==> config.mk <==
export PLATFORM = asap7
export DESIGN_NAME = j1_io_hub
export DESIGN_NICKNAME = d
export VERILOG_FILES = /design/src/rtl/j1_io_hub.sv
export SDC_FILE = /design/constraint.sdc
export NUM_CORES = 1
export LEC_CHECK = 0
export BUFFER_PORTS_ARGS = -buffer_cell BUFx4_ASAP7_75t_R
export CELL_PAD_IN_SITES_DETAIL_PLACEMENT = 1
export CELL_PAD_IN_SITES_GLOBAL_PLACEMENT = 1
export CORE_ASPECT_RATIO = 0.75
export CORE_MARGIN = 1
export CORE_UTILIZATION = 43
export CORNER = TC
export CTS_CLUSTER_SIZE = 30
export DETAILED_ROUTE_END_ITERATION = 12
export PLACE_DENSITY_LB_ADDON = 0.1
export SLEW_MARGIN = 10
export SYNTH_ARGS = -nofsm -noshare
export SYNTH_HDL_FRONTEND = slang
export SYNTH_SLANG_ARGS = --single-unit
export TNS_END_PERCENT = 30
==> constraint.sdc <==
# times in ps, capacitances in fF
create_clock -name clk -period 430 [get_ports clk]
set_input_delay 86 -clock clk [delete_from_list [all_inputs] [get_ports clk]]
set_output_delay 86 -clock clk [all_outputs]
set_load 1 [all_outputs]
==> src/rtl/j1_io_hub.sv <==
// rtl/j1_io_hub.sv - J1 I/O hub: registered write decode, UART TX/RX FIFO, LEDs, debounced keys
module j1_io_hub #(
    parameter int LEDS            = 4,
    parameter bit LED_ACTIVE_LOW  = 1'b1,
    parameter int KEYS            = 2,
    parameter bit KEY_IDLE        = 1'b1,
    parameter int DEBOUNCE_CYCLES = 50000,
    parameter int FIFO_DEPTH      = 16
) (
    input  logic            clk,
    input  logic            resetq,
    input  logic            io_wr,
    input  logic [15:0]     mem_addr,
    input  logic [31:0]     dout,
    output logic [31:0]     io_din,
    input  logic            uart_rx_valid,
    input  logic [7:0]      uart_rx_data,
    output logic            uart_rx_rd,
    input  logic            uart_tx_busy,
    output logic            uart_tx_wr,
    output logic [7:0]      uart_tx_data,
    input  logic [KEYS-1:0] keys,
    output logic [LEDS-1:0] leds
);
    localparam int AW = $clog2(FIFO_DEPTH);
    localparam int CW = $clog2(DEBOUNCE_CYCLES);
    localparam logic [AW:0]   FULL_COUNT = (AW+1)'(FIFO_DEPTH);
    localparam logic [CW-1:0] CNT_LAST   = CW'(DEBOUNCE_CYCLES - 1);

    typedef enum logic {S_IDLE, S_HOLD} rx_state_e;

    logic                      wr_q, wr_d;
    logic [15:0]               addr_q, addr_d;
    logic [31:0]               dout_q, dout_d;
    logic [7:0]                tx_data_q, tx_data_d;
    logic [LEDS-1:0]           led_q, led_d;
    logic [AW-1:0]             rd_ptr_q, rd_ptr_d, wr_ptr_q, wr_ptr_d;
    logic [AW:0]               count_q, count_d;
    logic                      ovf_q, ovf_d;
    rx_state_e                 state_q, state_d;
    logic                      rx_rd_q, rx_rd_d;
    logic [KEYS-1:0]           sync1_q, sync1_d, sync2_q, sync2_d, deb_q, deb_d;
    logic [KEYS-1:0][CW-1:0]   cnt_q, cnt_d;
    logic [7:0]                mem_q [FIFO_DEPTH];

    logic tx_sel, pop_sel, led_sel, ctrl_sel;
    logic flush, ovf_clr, fifo_empty, fifo_full, accept, push, pop;
    logic [7:0] keys_ext, head_byte, count_ext;
    logic unused_dout_bits;

    assign tx_sel     = wr_q && (addr_q == 16'h0000);
    assign pop_sel    = wr_q && (addr_q == 16'h0002);
    assign led_sel    = wr_q && (addr_q == 16'h0004);
    assign ctrl_sel   = wr_q && (addr_q == 16'h0006);
    assign flush      = ctrl_sel && dout_q[0];
    assign ovf_clr    = ctrl_sel && dout_q[1];
    assign fifo_empty = (count_q == '0);
    assign fifo_full  = (count_q == FULL_COUNT);
    // A flush cycle blocks the drain so the byte waits in buart for the next cycle.
    assign accept     = (state_q == S_IDLE) && uart_rx_valid && !flush;
    assign push       = accept && !fifo_full;
    assign pop        = pop_sel && !fifo_empty && !flush;
    assign unused_dout_bits = ^dout_q[31:8];

    always_comb begin
        wr_d      = io_wr;
        addr_d    = mem_addr;
        dout_d    = dout;
        tx_data_d = tx_sel ? dout_q[7:0] : tx_data_q;
        led_d     = led_q;
        if (led_sel) begin
            led_d = LED_ACTIVE_LOW ? ~dout_q[LEDS-1:0] : dout_q[LEDS-1:0];
        end

        rd_ptr_d = rd_ptr_q;
        wr_ptr_d = wr_ptr_q;
        count_d  = count_q;
        if (push) begin
            wr_ptr_d = wr_ptr_q + AW'(1);
        end
        if (flush) begin
            rd_ptr_d = wr_ptr_q;
            count_d  = '0;
        end else begin
            if (pop) begin
                rd_ptr_d = rd_ptr_q + AW'(1);
            end
            case ({push, pop})
                2'b10:   count_d = count_q + (AW+1)'(1);
                2'b01:   count_d = count_q - (AW+1)'(1);
                default: count_d = count_q;
            endcase
        end

        ovf_d = ovf_q;
        if (accept && fifo_full) begin
            ovf_d = 1'b1;
        end else if (ovf_clr) begin
            ovf_d = 1'b0;
        end

        state_d = state_q;
        rx_rd_d = 1'b0;
        case (state_q)
            S_IDLE: if (accept) begin
                rx_rd_d = 1'b1;
                state_d = S_HOLD;
            end
            S_HOLD:  state_d = S_IDLE;
            default: state_d = S_IDLE;
        endcase

        sync1_d = keys;
        sync2_d = sync1_q;
        deb_d   = deb_q;
        cnt_d   = cnt_q;
        for (int k = 0; k < KEYS; k++) begin
            if (sync2_q[k] == deb_q[k]) begin
                cnt_d[k] = '0;
            end else if (cnt_q[k] == CNT_LAST) begin
                deb_d[k] = sync2_q[k];
                cnt_d[k] = '0;
            end else begin
                cnt_d[k] = cnt_q[k] + CW'(1);
            end
        end
    end

    always_ff @(posedge clk or negedge resetq) begin
        if (!resetq) begin
            wr_q      <= 1'b0;
            addr_q    <= '0;
            dout_q    <= '0;
            tx_data_q <= '0;
            led_q     <= {LEDS{LED_ACTIVE_LOW}};
            rd_ptr_q  <= '0;
            wr_ptr_q  <= '0;
            count_q   <= '0;
            ovf_q     <= 1'b0;
            state_q   <= S_IDLE;
            rx_rd_q   <= 1'b0;
            sync1_q   <= {KEYS{KEY_IDLE}};
            sync2_q   <= {KEYS{KEY_IDLE}};
            deb_q     <= {KEYS{KEY_IDLE}};
            cnt_q     <= '0;
        end else begin
            wr_q      <= wr_d;
            addr_q    <= addr_d;
            dout_q    <= dout_d;
            tx_data_q <= tx_data_d;
            led_q     <= led_d;
            rd_ptr_q  <= rd_ptr_d;
            wr_ptr_q  <= wr_ptr_d;
            count_q   <= count_d;
            ovf_q     <= ovf_d;
            state_q   <= state_d;
            rx_rd_q   <= rx_rd_d;
            sync1_q   <= sync1_d;
            sync2_q   <= sync2_d;
            deb_q     <= deb_d;
            cnt_q     <= cnt_d;
        end
    end

    always_ff @(posedge clk) begin
        if (push) begin
            mem_q[wr_ptr_q] <= uart_rx_data;
        end
    end

    always_comb begin
        keys_ext             = '0;
        keys_ext[KEYS-1:0]   = deb_q;
        count_ext            = '0;
        count_ext[AW:0]      = count_q;
        head_byte            = fifo_empty ? 8'h00 : mem_q[rd_ptr_q];
        io_din = {count_ext, head_byte, 4'b0000, fifo_full, ovf_q, !fifo_empty,
                  uart_tx_busy, keys_ext};
    end

    assign uart_tx_wr   = tx_sel;
    assign uart_tx_data = tx_data_d;
    assign uart_rx_rd   = rx_rd_q;
    assign leds         = led_q;
endmodule
==> results of run 1 <==
-- final cells by class --
type / count / area [µm²]
clock buffer: 21 / 5.00
tap: 118 / 3.44
multi-input combinational: 694 / 68.5
timing repair buffer: 128 / 15.1
tie: 103 / 4.51
clock inverter: 3 / 0.248
sequential: 218 / 71.4
inverter: 74 / 3.28
fill: 2186 / 171
-- routing by layer --
layer / vias to the layer above / share of wire (%) / global-route usage (%)
M4: 88 / 5.0 / 1.51
M5: 2 / 2.5 / 1.53
M1: 3776 / - / -
M3: 327 / 46 / 17.1
M7: - / 0 / 0
M2: 5559 / 46 / 22.9
M6: 0 / 0 / 0.0143
-- worst paths after layout --
path	to
min	addr_q[7]
max	io_din[19]
min in group asynchronous	cnt_q[8]
min reg2reg	sync2_q[1]
max in group asynchronous	leds[2]
max reg2reg	count_q[3]
-- synthesized netlist by cell type (2+ instances only) --
| library cell | n | area, µm² |
|---|---|---|
| AND2x2 | 45 | 3.94 |
| AND3x1 | 62 | 5.42 |
| AND4x1 | 14 | 1.43 |
| AND5x1 | 5 | 0.583 |
| AO21x1 | 70 | 6.12 |
| AOI21x1 | 10 | 1.17 |
| BUFx2 | 72 | 5.25 |
| BUFx3 | 26 | 2.27 |
| DFFASRHQNx1 | 90 | 34.1 |
| DFFHQNx1 | 128 | 37.3 |
| FAx1 | 2 | 0.408 |
| INVx1 | 73 | 3.19 |
| NAND2x1 | 162 | 14.2 |
| NAND3x1 | 2 | 0.321 |
| NOR2x1 | 42 | 3.67 |
| OA211x2 | 34 | 3.97 |
| OA21x2 | 102 | 10.4 |
| OAI21x1 | 48 | 5.60 |
| OR2x2 | 12 | 1.05 |
| OR3x1 | 46 | 4.02 |
| OR4x1 | 11 | 1.12 |
| OR5x1 | 6 | 0.700 |
| XNOR2x2 | 7 | 1.12 |
| XOR2x2 | 8 | 1.28 |
-- state kept, by name, indices dropped and copies added, names as in the netlist --
signal,count
mem_q,128
cnt_q,32
addr_q,16
dout_q,8
tx_data_q,8
count_q,5
leds,4
rd_ptr_q,4
wr_ptr_q,4
deb_q,2
sync1_q,2
sync2_q,2
ovf_q,1
uart_rx_rd,1
wr_q,1
-- power by group --
part | switching, W | internal (W)
Clock | 0.000212 | 0.000243
Combinational | 0.000280 | 0.000445
Sequential | 0.000147 | 0.000851
Total | 0.000639 | 0.00154
-- per-stage QoR --
stage | instance area [µm²] | utilization [%] | std cells
5_1_grt | 172 | 50.1 | 1359
6_report | 172 | 50.1 | 1359
3_3_place_gp | 161 | 47.0 | 1310
4_1_cts | 171 | 50.0 | 1359
3_5_place_dp | 161 | 47.0 | 1310
2_1_floorplan | 155 | - | 1188
-- cells by family (layout without fill, tap and decap cells) --
| family | after synthesis | after routing |
|---|---|---|
| DFF | 218 | 218 |
| AOI/OAI and AO/OA | 267 | 267 |
| and+or+nand+nor | 409 | 409 |
| buffers and inverters | 173 | 226 |
| xor gates and xnor gates | 16 | 16 |
| other | 2 | 103 |
| adders and majority gates | 2 | 2 |
-- critical path, cell delays in order, from the launching register on --
cell and delay [ps]:
DFFASRHQNx1 59, BUFx6f 29, BUFx12f 24, BUFx16f 22, NAND2x1 9, OA211x2 35
OR3x1 29, AND3x1 20, OA21x2 29, BUFx6f 18
-- timing repair --
item	in CTS	in global routing
hold buffers	0	0
resized for setup	50	12
endpoints found under the setup margin	17	16
setup buffers	16	0
cloned	9	0
pin swaps	30	9
==> implementation parameters, run 1 <==
Parameter                              Value

Outcome
  Violated checks    negative setup slack
  Status    finished, violations left

CTS
  Sink Count    approximately 220
  Clock root buffer    BUFx8
  Clock buffers created by TritonCTS    14
  # H-tree levels    1
  Insertion delay to the later sink of the worst-skew pair    just over 80 ps
  Bufs on Longest Clock Path    3
  Clock transition time at the flip-flop clock pins of the worst setup and hold paths    about 17 ps
  TritonCTS clock tree    built

Timing
  Final setup viols    10
  Final Worst Setup Slack    -18.2 ps
  Number of failing hold endpoints at the final stage    0
  Time the worst path needs with I/O delays and setup    roughly 450 ps
  Transition time at the pin with the least slew margin    around 260 ps
  Hold slack final    between 10 and 15 ps
  Worst slew margin    between 10% and 20%
  Clock tree skew after final layout    between 7 and 8 ps
  Final worst path period share    104%
  Unrepaired setup endpoints after global routing    yes
  Highest achievable clock rate    2230 MHz
  Total negative slack for setup checks    -110 ps
  Count of final max-slew check failures    0

Routing
  M3 routed WL    1450 µm
  Initial DRC count    around 180
  Total wirelength of the detailed-routed design    about 3100 µm
  Via density    ~7.2
  WL/cell    roughly 2.3 µm
  Final antenna-violating net count    0
  Amount of wire on M4 after detailed routing    about 160 µm
  Via count    around 9800
  Number of search-and-repair iterations in the first detailed-routing pass    3
  # DRC    0
  Wire length on M2    between 1000 and 1500 µm

GRT
  Global-route wire length before repair    4830 µm
  Pin count of the biggest net entering global routing    70
  Aggregate global routing overflow    0
  Number of global-route vias before repair    9135
  Overall track demand over capacity in global routing    under 10%

Worst setup path
  Flop-to-flop setup slack    slightly below 20 ps
  Arrival time at the worst endpoint    about 360 ps
  Type of element capturing the critical path    output pin
  WP data required    between 300 and 400 ps
  Setup Crit Path Kind    register to output pin
  Max Fanout on Critical Path    8
  Worst setup startpoint    rd_ptr_q[0]
  Worst reg2reg startpoint    addr_q[10]
  Count of cells along the worst register-to-register path    12
  Startpoint kind of the worst setup timing path    register

Job
  Total of max-cap violations    0

Placed design
  Post-detail-place hpwl    2030 µm
  Pre-CTS worst setup slack    about 11 ps
  Input/output buffers    69
  Placer congestion estimate    roughly 0.54

Synth
  Compound-Gate Fraction of Synth Area    18.5%
  Dominant register cell in the synthesized netlist    DFFHQNx1
  Basic-gate share of the synthesized area counting and, or, nand and nor cells    about a quarter
  Number of warnings printed during yosys synthesis    1
  Largest family of logic cells by synthesized area    simple AND/OR/NAND/NOR gates
  Share of async-settable or async-resettable flops after synthesis    41.3%
  Adder-cell area share of the yosys netlist    less than 1%
  Post-Syn Area per Cell    between 0.1 and 0.15 µm²
  Count of mapped cells out of synthesis    about 1100
  Total of flip-flops plus latches after synthesis    218
  Area of the mapped netlist    roughly 150 µm²
  Part of the Yosys area used for sequential elements    47.7%
  Number of distinct standard cells referenced by the synthesized netlist    34
  Post-synthesis share of cell area spent on xor and xnor gates    between 1.5 and 2%

Power
  Static leakage power    roughly 150 nW
  Final Power    0.00218 W
  Ratio of total power to cell area    between 10000 and 15000 mW/mm²
  VDD IR max    0.00506 V

Die
  Effective utilization at floorplan    between 40% and 50%
  Die area    ~430 µm²
  Die outline width    23.6 µm
  Number of placed I/O pins    around 110
  Placeable Area    342 µm²
  Die Y    18.2 µm
  Row Count    59

Cells and area
  Area added between synthesis and finish    14.5%
  Fraction of final layout cells sized beyond drive strength 1    roughly 30%
  Inserted Diodes    0
  Count of nets after finishing    about 1300
  Most frequent cells in the layout    NAND2x1 (157), DFFHQNx1 (128), OA21x2 (102), DFFASRHQNx1 (90), TIEHIx1 (90)
  Most common cell after layout, fill and taps aside    NAND2x1

Hold path
  Type of the worst min-delay path    input pin to register
  Worst Hold Depth    1
  Hold path start    mem_addr[7]
Power figures use the tool's default switching activity.
==> run 2, diff against run 1 <==
Settings changed: SETUP_SLACK_MARGIN from default to 50.0.
==> run 2 against run 1 <==
  * Design area rose by 0.15%
  * Wire length did not move
  * Register-to-register slack barely moved
  * Cell count barely moved
  * Power rose by 0.14%
  * Die area did not move
  * The run still ends with negative setup slack unresolved
  * Sequential cell count did not move
  * Sequential share of layout area fell by 0.064 points
  * Critical endpoint unchanged
  * Critical path depth did not move
  * Clock power barely moved
  * Sequential power barely moved
  * Global-route usage barely moved
==> implementation parameters, run 2 (synthesized netlist as in run 1, its figures left out) <==
Parameter                              Value

Placed design
  Placer congestion estimate    0.540 (unchanged)
  Input/output buffers    69 (unchanged)
  Post-DP Area    161 µm² (unchanged)
  Cells after DPL    1310 (unchanged)
  Post-detail-place hpwl    2030 µm (unchanged)

CTS
  Clock buffers created by TritonCTS    14 (unchanged)
  Bufs on Longest Clock Path    3 (unchanged)
  Insertion delay to the later sink of the worst-skew pair    82 ps (about the same)
  Clock root buffer    BUFx8
  Sink Count    218 (unchanged)
  Number of hold buffers added after cts    0 (unchanged)
  Clock transition time at the flip-flop clock pins of the worst setup and hold paths    16 ps (about the same)
  TritonCTS clock tree    built
  # H-tree levels    1 (unchanged)

Worst setup path
  Worst reg2reg startpoint    addr_q[15]
  Count of cells along the worst register-to-register path    12 (unchanged)
  Startpoint kind of the worst setup timing path    register
  Type of element capturing the critical path    output pin
  WP data required    344 ps (about the same)
  Arrival time at the worst endpoint    363 ps (about the same)
  Setup Crit Path Kind    register to output pin
  Max Fanout on Critical Path    8 (unchanged)
  Reg2Reg Capture Point    count_q[3]
  Flop-to-flop setup slack    20 ps (about the same)

GRT
  Number of global-route vias before repair    9137 (+0.022%)
  Aggregate global routing overflow    0 (unchanged)
  Global-route wire length before repair    4840 µm (+0.10%)
  Overall track demand over capacity in global routing    8.83% (about the same)
  Pin count of the biggest net entering global routing    70 (unchanged)

Timing
  Highest achievable clock rate    2230 MHz (-0.19%)
  Transition time at the pin with the least slew margin    243 ps (-12.9 ps)
  Clock tree skew after final layout    7.28 ps (+0.259 ps)
  Unrepaired setup endpoints after global routing    yes
  Final setup viols    9 (-1)
  Total negative slack for setup checks    -114 ps (-3.70 ps)
  Time the worst path needs with I/O delays and setup    449 ps (+0.851 ps)
  Worst slew margin    24.0% (+4.0 points)
  Final worst path period share    104% (+0.20 points)
  Final Worst Setup Slack    -19.0 ps (-0.851 ps)
  Number of failing hold endpoints at the final stage    0 (unchanged)
  Count of final max-slew check failures    0 (unchanged)

Cells and area
  Count of nets after finishing    1299 (+0.077%)
  Core occupancy in the finished layout    50.2% (+0.077 points)
  Fraction of final layout cells sized beyond drive strength 1    30.6% (+0.30 points)
  Area added between synthesis and finish    14.7%
  Most frequent cells in the layout    NAND2x1 (155), DFFHQNx1 (128), OA21x2 (102), DFFASRHQNx1 (90), TIEHIx1 (90)
  Most common cell after layout, fill and taps aside    NAND2x1
  Register ranked first by flip-flop count    mem_q
  Inserted Diodes    0 (unchanged)
  Number of flip-flops in the largest register    128 (unchanged)
  Number of standard cells in the layout, taps in and fillers out    1360 (+0.074%)
  Registers with the most flip-flops    mem_q (128), cnt_q (32), addr_q (16)
  Final design area excluding fillers    172 µm² (+0.15%)

Routing
  WL/cell    2.31 µm (about the same)
  Final antenna-violating net count    0 (unchanged)
  Via count    9777 (+0.26%)
  Total wirelength of the detailed-routed design    3140 µm (unchanged)
  Amount of wire on M4 after detailed routing    158 µm (+0.64%)
  Initial DRC count    201 (+9.2%)
  Number of search-and-repair iterations in the first detailed-routing pass    4 (+1)
  Via density    7.19 (+0.18%)
  M3 routed WL    1450 µm (about the same)
  Wire length on M2    1450 µm (about the same)
  # DRC    0 (unchanged)

Power
  Static leakage power    149 nW (+0.34%)
  VDD IR max    0.00506 V (about the same)
  Final Power    0.00218 W (+0.14%)
  Ratio of total power to cell area    12700 mW/mm² (about the same)

Hold path
  Hold path endpoint    addr_q[1]
  Type of the worst min-delay path    input pin to register
  Worst Hold Depth    1 (unchanged)
  Hold path start    mem_addr[1]

Die
  Row Count    59 (unchanged)
  Effective utilization at floorplan    43.7% (unchanged)
  Placeable Area    342 µm² (unchanged)
  Number of placed I/O pins    109 (unchanged)
  Die Y    18.2 µm (unchanged)
  Die outline width    23.6 µm (unchanged)
  Die area    428 µm² (unchanged)

Outcome
  Violated checks    negative setup slack
  Status    finished, violations left

Job
  Total of max-cap violations    0 (unchanged)
## run 2: cell types whose count changed in the layout (fill, tap and decap cells not counted), sizes merged
cell,before,now
BUF,149,150
## run 2: area by class of cell
type                       instances  area, µm²
clock buffer                      21       5.00
clock inverter                     3      0.248
fill                            2185        171
inverter                          74       3.31
multi-input combinational        694       68.7
sequential                       218       71.4
tap                              118       3.44
tie                              103       4.51
timing repair buffer             129       15.2
## run 2: metal layers
| layer | share of wire [%] | up-vias | GRT usage (%) |
|---|---|---|---|
| M1 | - | 3778 | - |
| M2 | 46 | 5589 | 22.9 |
| M3 | 46 | 322 | 17.1 |
| M4 | 5.0 | 86 | 1.51 |
| M5 | 2.5 | 2 | 1.53 |
| M6 | 0 | 0 | 0.0143 |
| M7 | 0 | - | 0 |
## run 2: through the flow
stage               setup slack (ps)  hold WS [ps]
floorplan                      -14.1          46.6
global placement                14.2          47.1
detailed placement              11.4          47.7
CTS                            -17.6          9.13
global route                   -31.1          6.16
finish                         -19.0          12.0
## run 2: worst max path at each step
stage | startpoint | end | slack [ps] | cells after the start
floorplan | addr_q[11] | count_q[3] | -14 | 14
global placement | uart_rx_valid | count_q[3] | 14 | 12
detailed placement | uart_rx_valid | count_q[3] | 11 | 12
CTS | rd_ptr_q[0] | io_din[19] | -18 | 9
global route | rd_ptr_q[0] | io_din[19] | -31 | 9
finish | rd_ptr_q[0] | io_din[19] | -19 | 9
## run 2: worst max-delay path, stage by stage, from the launching register on
cell	delay [ps]
DFFASRHQNx1	59
BUFx6f	29
BUFx12f	24
BUFx16f	22
NAND2x1	9
OA211x2	35
OR3x1	29
AND3x1	20
OA21x2	29
BUFx6f	18
## run 2: timing repair
action	4_1_cts	5_1_grt
setup buffers	17	0
pin swaps	38	18
cloned	9	0
setup endpoints to repair	20	22
resized for setup	53	15
## run 2: where the power goes
part / total, W / switching [W] / leakage (nW) / internal [W]
clock: 0.000455 / 0.000212 / 7.89 / 0.000243
sequential: 0.000998 / 0.000147 / 43.1 / 0.000851
combinational: 0.000728 / 0.000282 / 98.1 / 0.000446
total: 0.00218 / 0.000641 / 149 / 0.00154
==> run 3, diff against run 2 <==
Settings changed: CORE_UTILIZATION 43 to 35, MAX_ROUTING_LAYER from default to M5.
==> run 3 against run 2 <==
  * The run still ends with negative setup slack unresolved
  * Via count decreased by 0.33%
  * Combinational power fell by 1%
  * Wire length grew 3.6%
  * Global-route usage up 1.1 points
  * Count of clock-buffer cells in the layout unchanged
  * Non-clock buffer count shrank 9
  * First-iteration DRC count down 13%
  * Sequential cell count unchanged
  * Clock skew grew 0.38 ps
  * Largest power group unchanged
==> implementation parameters, run 3 (synthesized netlist as in run 1, its figures left out) <==
Parameter                              Value

Outcome
  Status    finished, violations left
  Violated checks    negative setup slack

Die
  Number of placed I/O pins    109 (unchanged)
  Die outline width    25.9 µm (+9.9%)
  Die area    516 µm² (+21%)
  Row Count    66 (+12%)
  Effective utilization at floorplan    35.3% (-8.5 points)
  Die Y    19.9 µm (+9.6%)
  Placeable Area    424 µm² (+24%)

Timing
  Count of final max-slew check failures    0 (unchanged)
  Clock tree skew after final layout    7.67 ps (+0.383 ps)
  Number of failing hold endpoints at the final stage    0 (unchanged)
  Final setup viols    11 (+2)
  Unrepaired setup endpoints after global routing    yes
  Final worst path period share    104% (-0.72 points)
  Total negative slack for setup checks    -92.8 ps (+21.2 ps)
  Worst slew margin    30.4% (+6.4 points)
  Transition time at the pin with the least slew margin    223 ps (-20.5 ps)
  Time the worst path needs with I/O delays and setup    446 ps (-3.09 ps)
  Highest achievable clock rate    2240 MHz (+0.69%)
  Final Worst Setup Slack    -16.0 ps (+3.09 ps)

Worst setup path
  Highest cell delay on the worst timing path    58 ps (about the same)
  Max Fanout on Critical Path    17 (+9)
  Worst reg2reg startpoint    addr_q[10]
  Setup Crit Path Kind    register to output pin
  Reg2Reg Capture Point    count_q[3]
  Cell mode on critical path    BUFx6f
  Critical path endpoint    io_din[23]
  Largest delay share family, worst path    buffers and inverters
  CP max stage cell    DFFASRHQNx1
  Cell-by-cell trace of the critical path    BUFx6f > BUFx6f > NAND2x1 > OA211x2 > OR3x1 > AND3x1 > OA21x2 > BUFx4
  Flop-to-flop setup slack    15 ps (-6 ps)
  Worst setup startpoint    rd_ptr_q[0]
  Type of element capturing the critical path    output pin
  WP data required    344 ps (about the same)
  Arrival time at the worst endpoint    360 ps (-3 ps)
  Count of cells along the worst register-to-register path    12 (unchanged)
  WP depth    8 (-1)
  Startpoint kind of the worst setup timing path    register
  Critical path buffers and inverters    3 (-1)

GRT
  Overall track demand over capacity in global routing    9.95% (+1.1 points)
  Pin count of the biggest net entering global routing    61 (-13%)
  Aggregate global routing overflow    0 (unchanged)
  Global-route wire length before repair    5000 µm (+3.3%)
  Number of global-route vias before repair    9151 (+0.15%)

CTS
  Insertion delay to the later sink of the worst-skew pair    84 ps (+2 ps)
  Bufs on Longest Clock Path    3 (unchanged)
  Clock buffers created by TritonCTS    14 (unchanged)
  # H-tree levels    1 (unchanged)
  TritonCTS clock tree    built
  Sink Count    218 (unchanged)
  Clock transition time at the flip-flop clock pins of the worst setup and hold paths    20 ps (+4 ps)
  Clock root buffer    BUFx8

Routing
  Via density    7.14 (-0.69%)
  Wire length on M2    1530 µm (+5.6%)
  Initial DRC count    174 (-13%)
  # DRC    0 (unchanged)
  WL/cell    2.38 µm (+3.3%)
  Amount of wire on M4 after detailed routing    139 µm (-12%)
  Via count    9745 (-0.33%)
  M3 routed WL    1470 µm (+1.4%)
  Total wirelength of the detailed-routed design    3250 µm (+3.6%)
  Number of search-and-repair iterations in the first detailed-routing pass    4 (unchanged)
  Final antenna-violating net count    0 (unchanged)

Cells and area
  Most common cell after layout, fill and taps aside    NAND2x1
  Inserted Diodes    0 (unchanged)
  Number of standard cells in the layout, taps in and fillers out    1365 (+0.37%)
  Area added between synthesis and finish    13.7%
  Most frequent cells in the layout    NAND2x1 (161), DFFHQNx1 (128), OA21x2 (102), DFFASRHQNx1 (90), TIEHIx1 (90)
  Fraction of final layout cells sized beyond drive strength 1    29.6% (-0.99 points)
  Count of nets after finishing    1290 (-0.69%)
  Registers with the most flip-flops    mem_q (128), cnt_q (32), addr_q (16)
  Number of flip-flops in the largest register    128 (unchanged)
  Register ranked first by flip-flop count    mem_q

Power
  Ratio of total power to cell area    12900 mW/mm² (+1.6%)
  VDD IR max    0.00323 V (-36%)
  Static leakage power    143 nW (-4.1%)
  Final Power    0.00220 W (+0.77%)

Hold path
  Type of the worst min-delay path    input pin to register

Placed design
  Cells after DPL    1327 (+1.3%)
  Pre-CTS worst setup slack    10.9 ps (-0.475 ps)
  Input/output buffers    69 (unchanged)
  Post-detail-place hpwl    2140 µm (+5.3%)
  Placer congestion estimate    0.593 (+9.7%)

Job
  Total of max-cap violations    0 (unchanged)
-- run 3: what timing repair did --
| item | CTS | global route |
|---|---|---|
| pin swaps | 24 | 20 |
| setup buffers | 9 | 0 |
| gates resized for setup | 45 | 7 |
| endpoints found under the setup margin | 21 | 22 |
| hold buffers | 0 | 0 |
| cloned | 5 | 0 |
-- run 3: cell type report --
cell class	instances	area, µm²
Sequential cell	218	71.4
Tap cell	132	3.85
Inverter	74	3.34
Timing Repair Buffer	120	13.1
Fill cell	2444	254
Clock inverter	3	0.481
Multi-Input combinational cell	694	68.2
Clock buffer	21	5.44
Tie cell	103	4.51
-- run 3: routing by layer --
metal | vias to the layer above | global-route usage [%] | part of all wire [%]
M7 | - | - | 0
M4 | 89 | 1.26 | 4.3
M6 | 0 | - | 0
M5 | 0 | 1.62 | 3.3
M1 | 3759 | - | -
M2 | 5603 | 19.9 | 47
M3 | 294 | 14.6 | 45
-- run 3: through the flow --
step	hold slack, ps	utilization, %	area, µm²
finish	8.53	40.1	170
global route	4.52	40.1	170
CTS	7.11	40.1	170
detailed placement	48.9	38.0	161
global placement	48.2	38.0	161
floorplan	46.6	-	155
-- run 3: where the power goes --
group | switching [W] | leakage (nW) | internal [W]
clock network | 0.000217 | 8.68 | 0.000268
logic | 0.000280 | 91.2 | 0.000438
registers | 0.000144 | 43.1 | 0.000850
-- run 3: worst min-delay path by stage --
stage                 end  cells past startpoint  slack [ps]        start
2_1_floorplan  sync2_q[0]                      1          47   sync1_q[0]
3_3_place_gp   sync2_q[0]                      1          48   sync1_q[0]
3_5_place_dp   sync2_q[1]                      1          49   sync1_q[1]
4_1_cts         dout_q[3]                      1           7      dout[3]
5_1_grt         addr_q[1]                      1           5  mem_addr[1]
6_report        dout_q[2]                      1           9      dout[2]
-- run 3: worst reg2reg max path, stage delays in order, from the launching register on --
cell and delay [ps]:
DFFASRHQNx1 65, AND4x1 34, AND4x2 36, AND3x1 29, OR2x2 24, AND3x4 31
FAx1 26, INVx1 23, FAx1 26, AND5x1 30, AO21x1 23, XNOR2x2 29
AND2x2 19
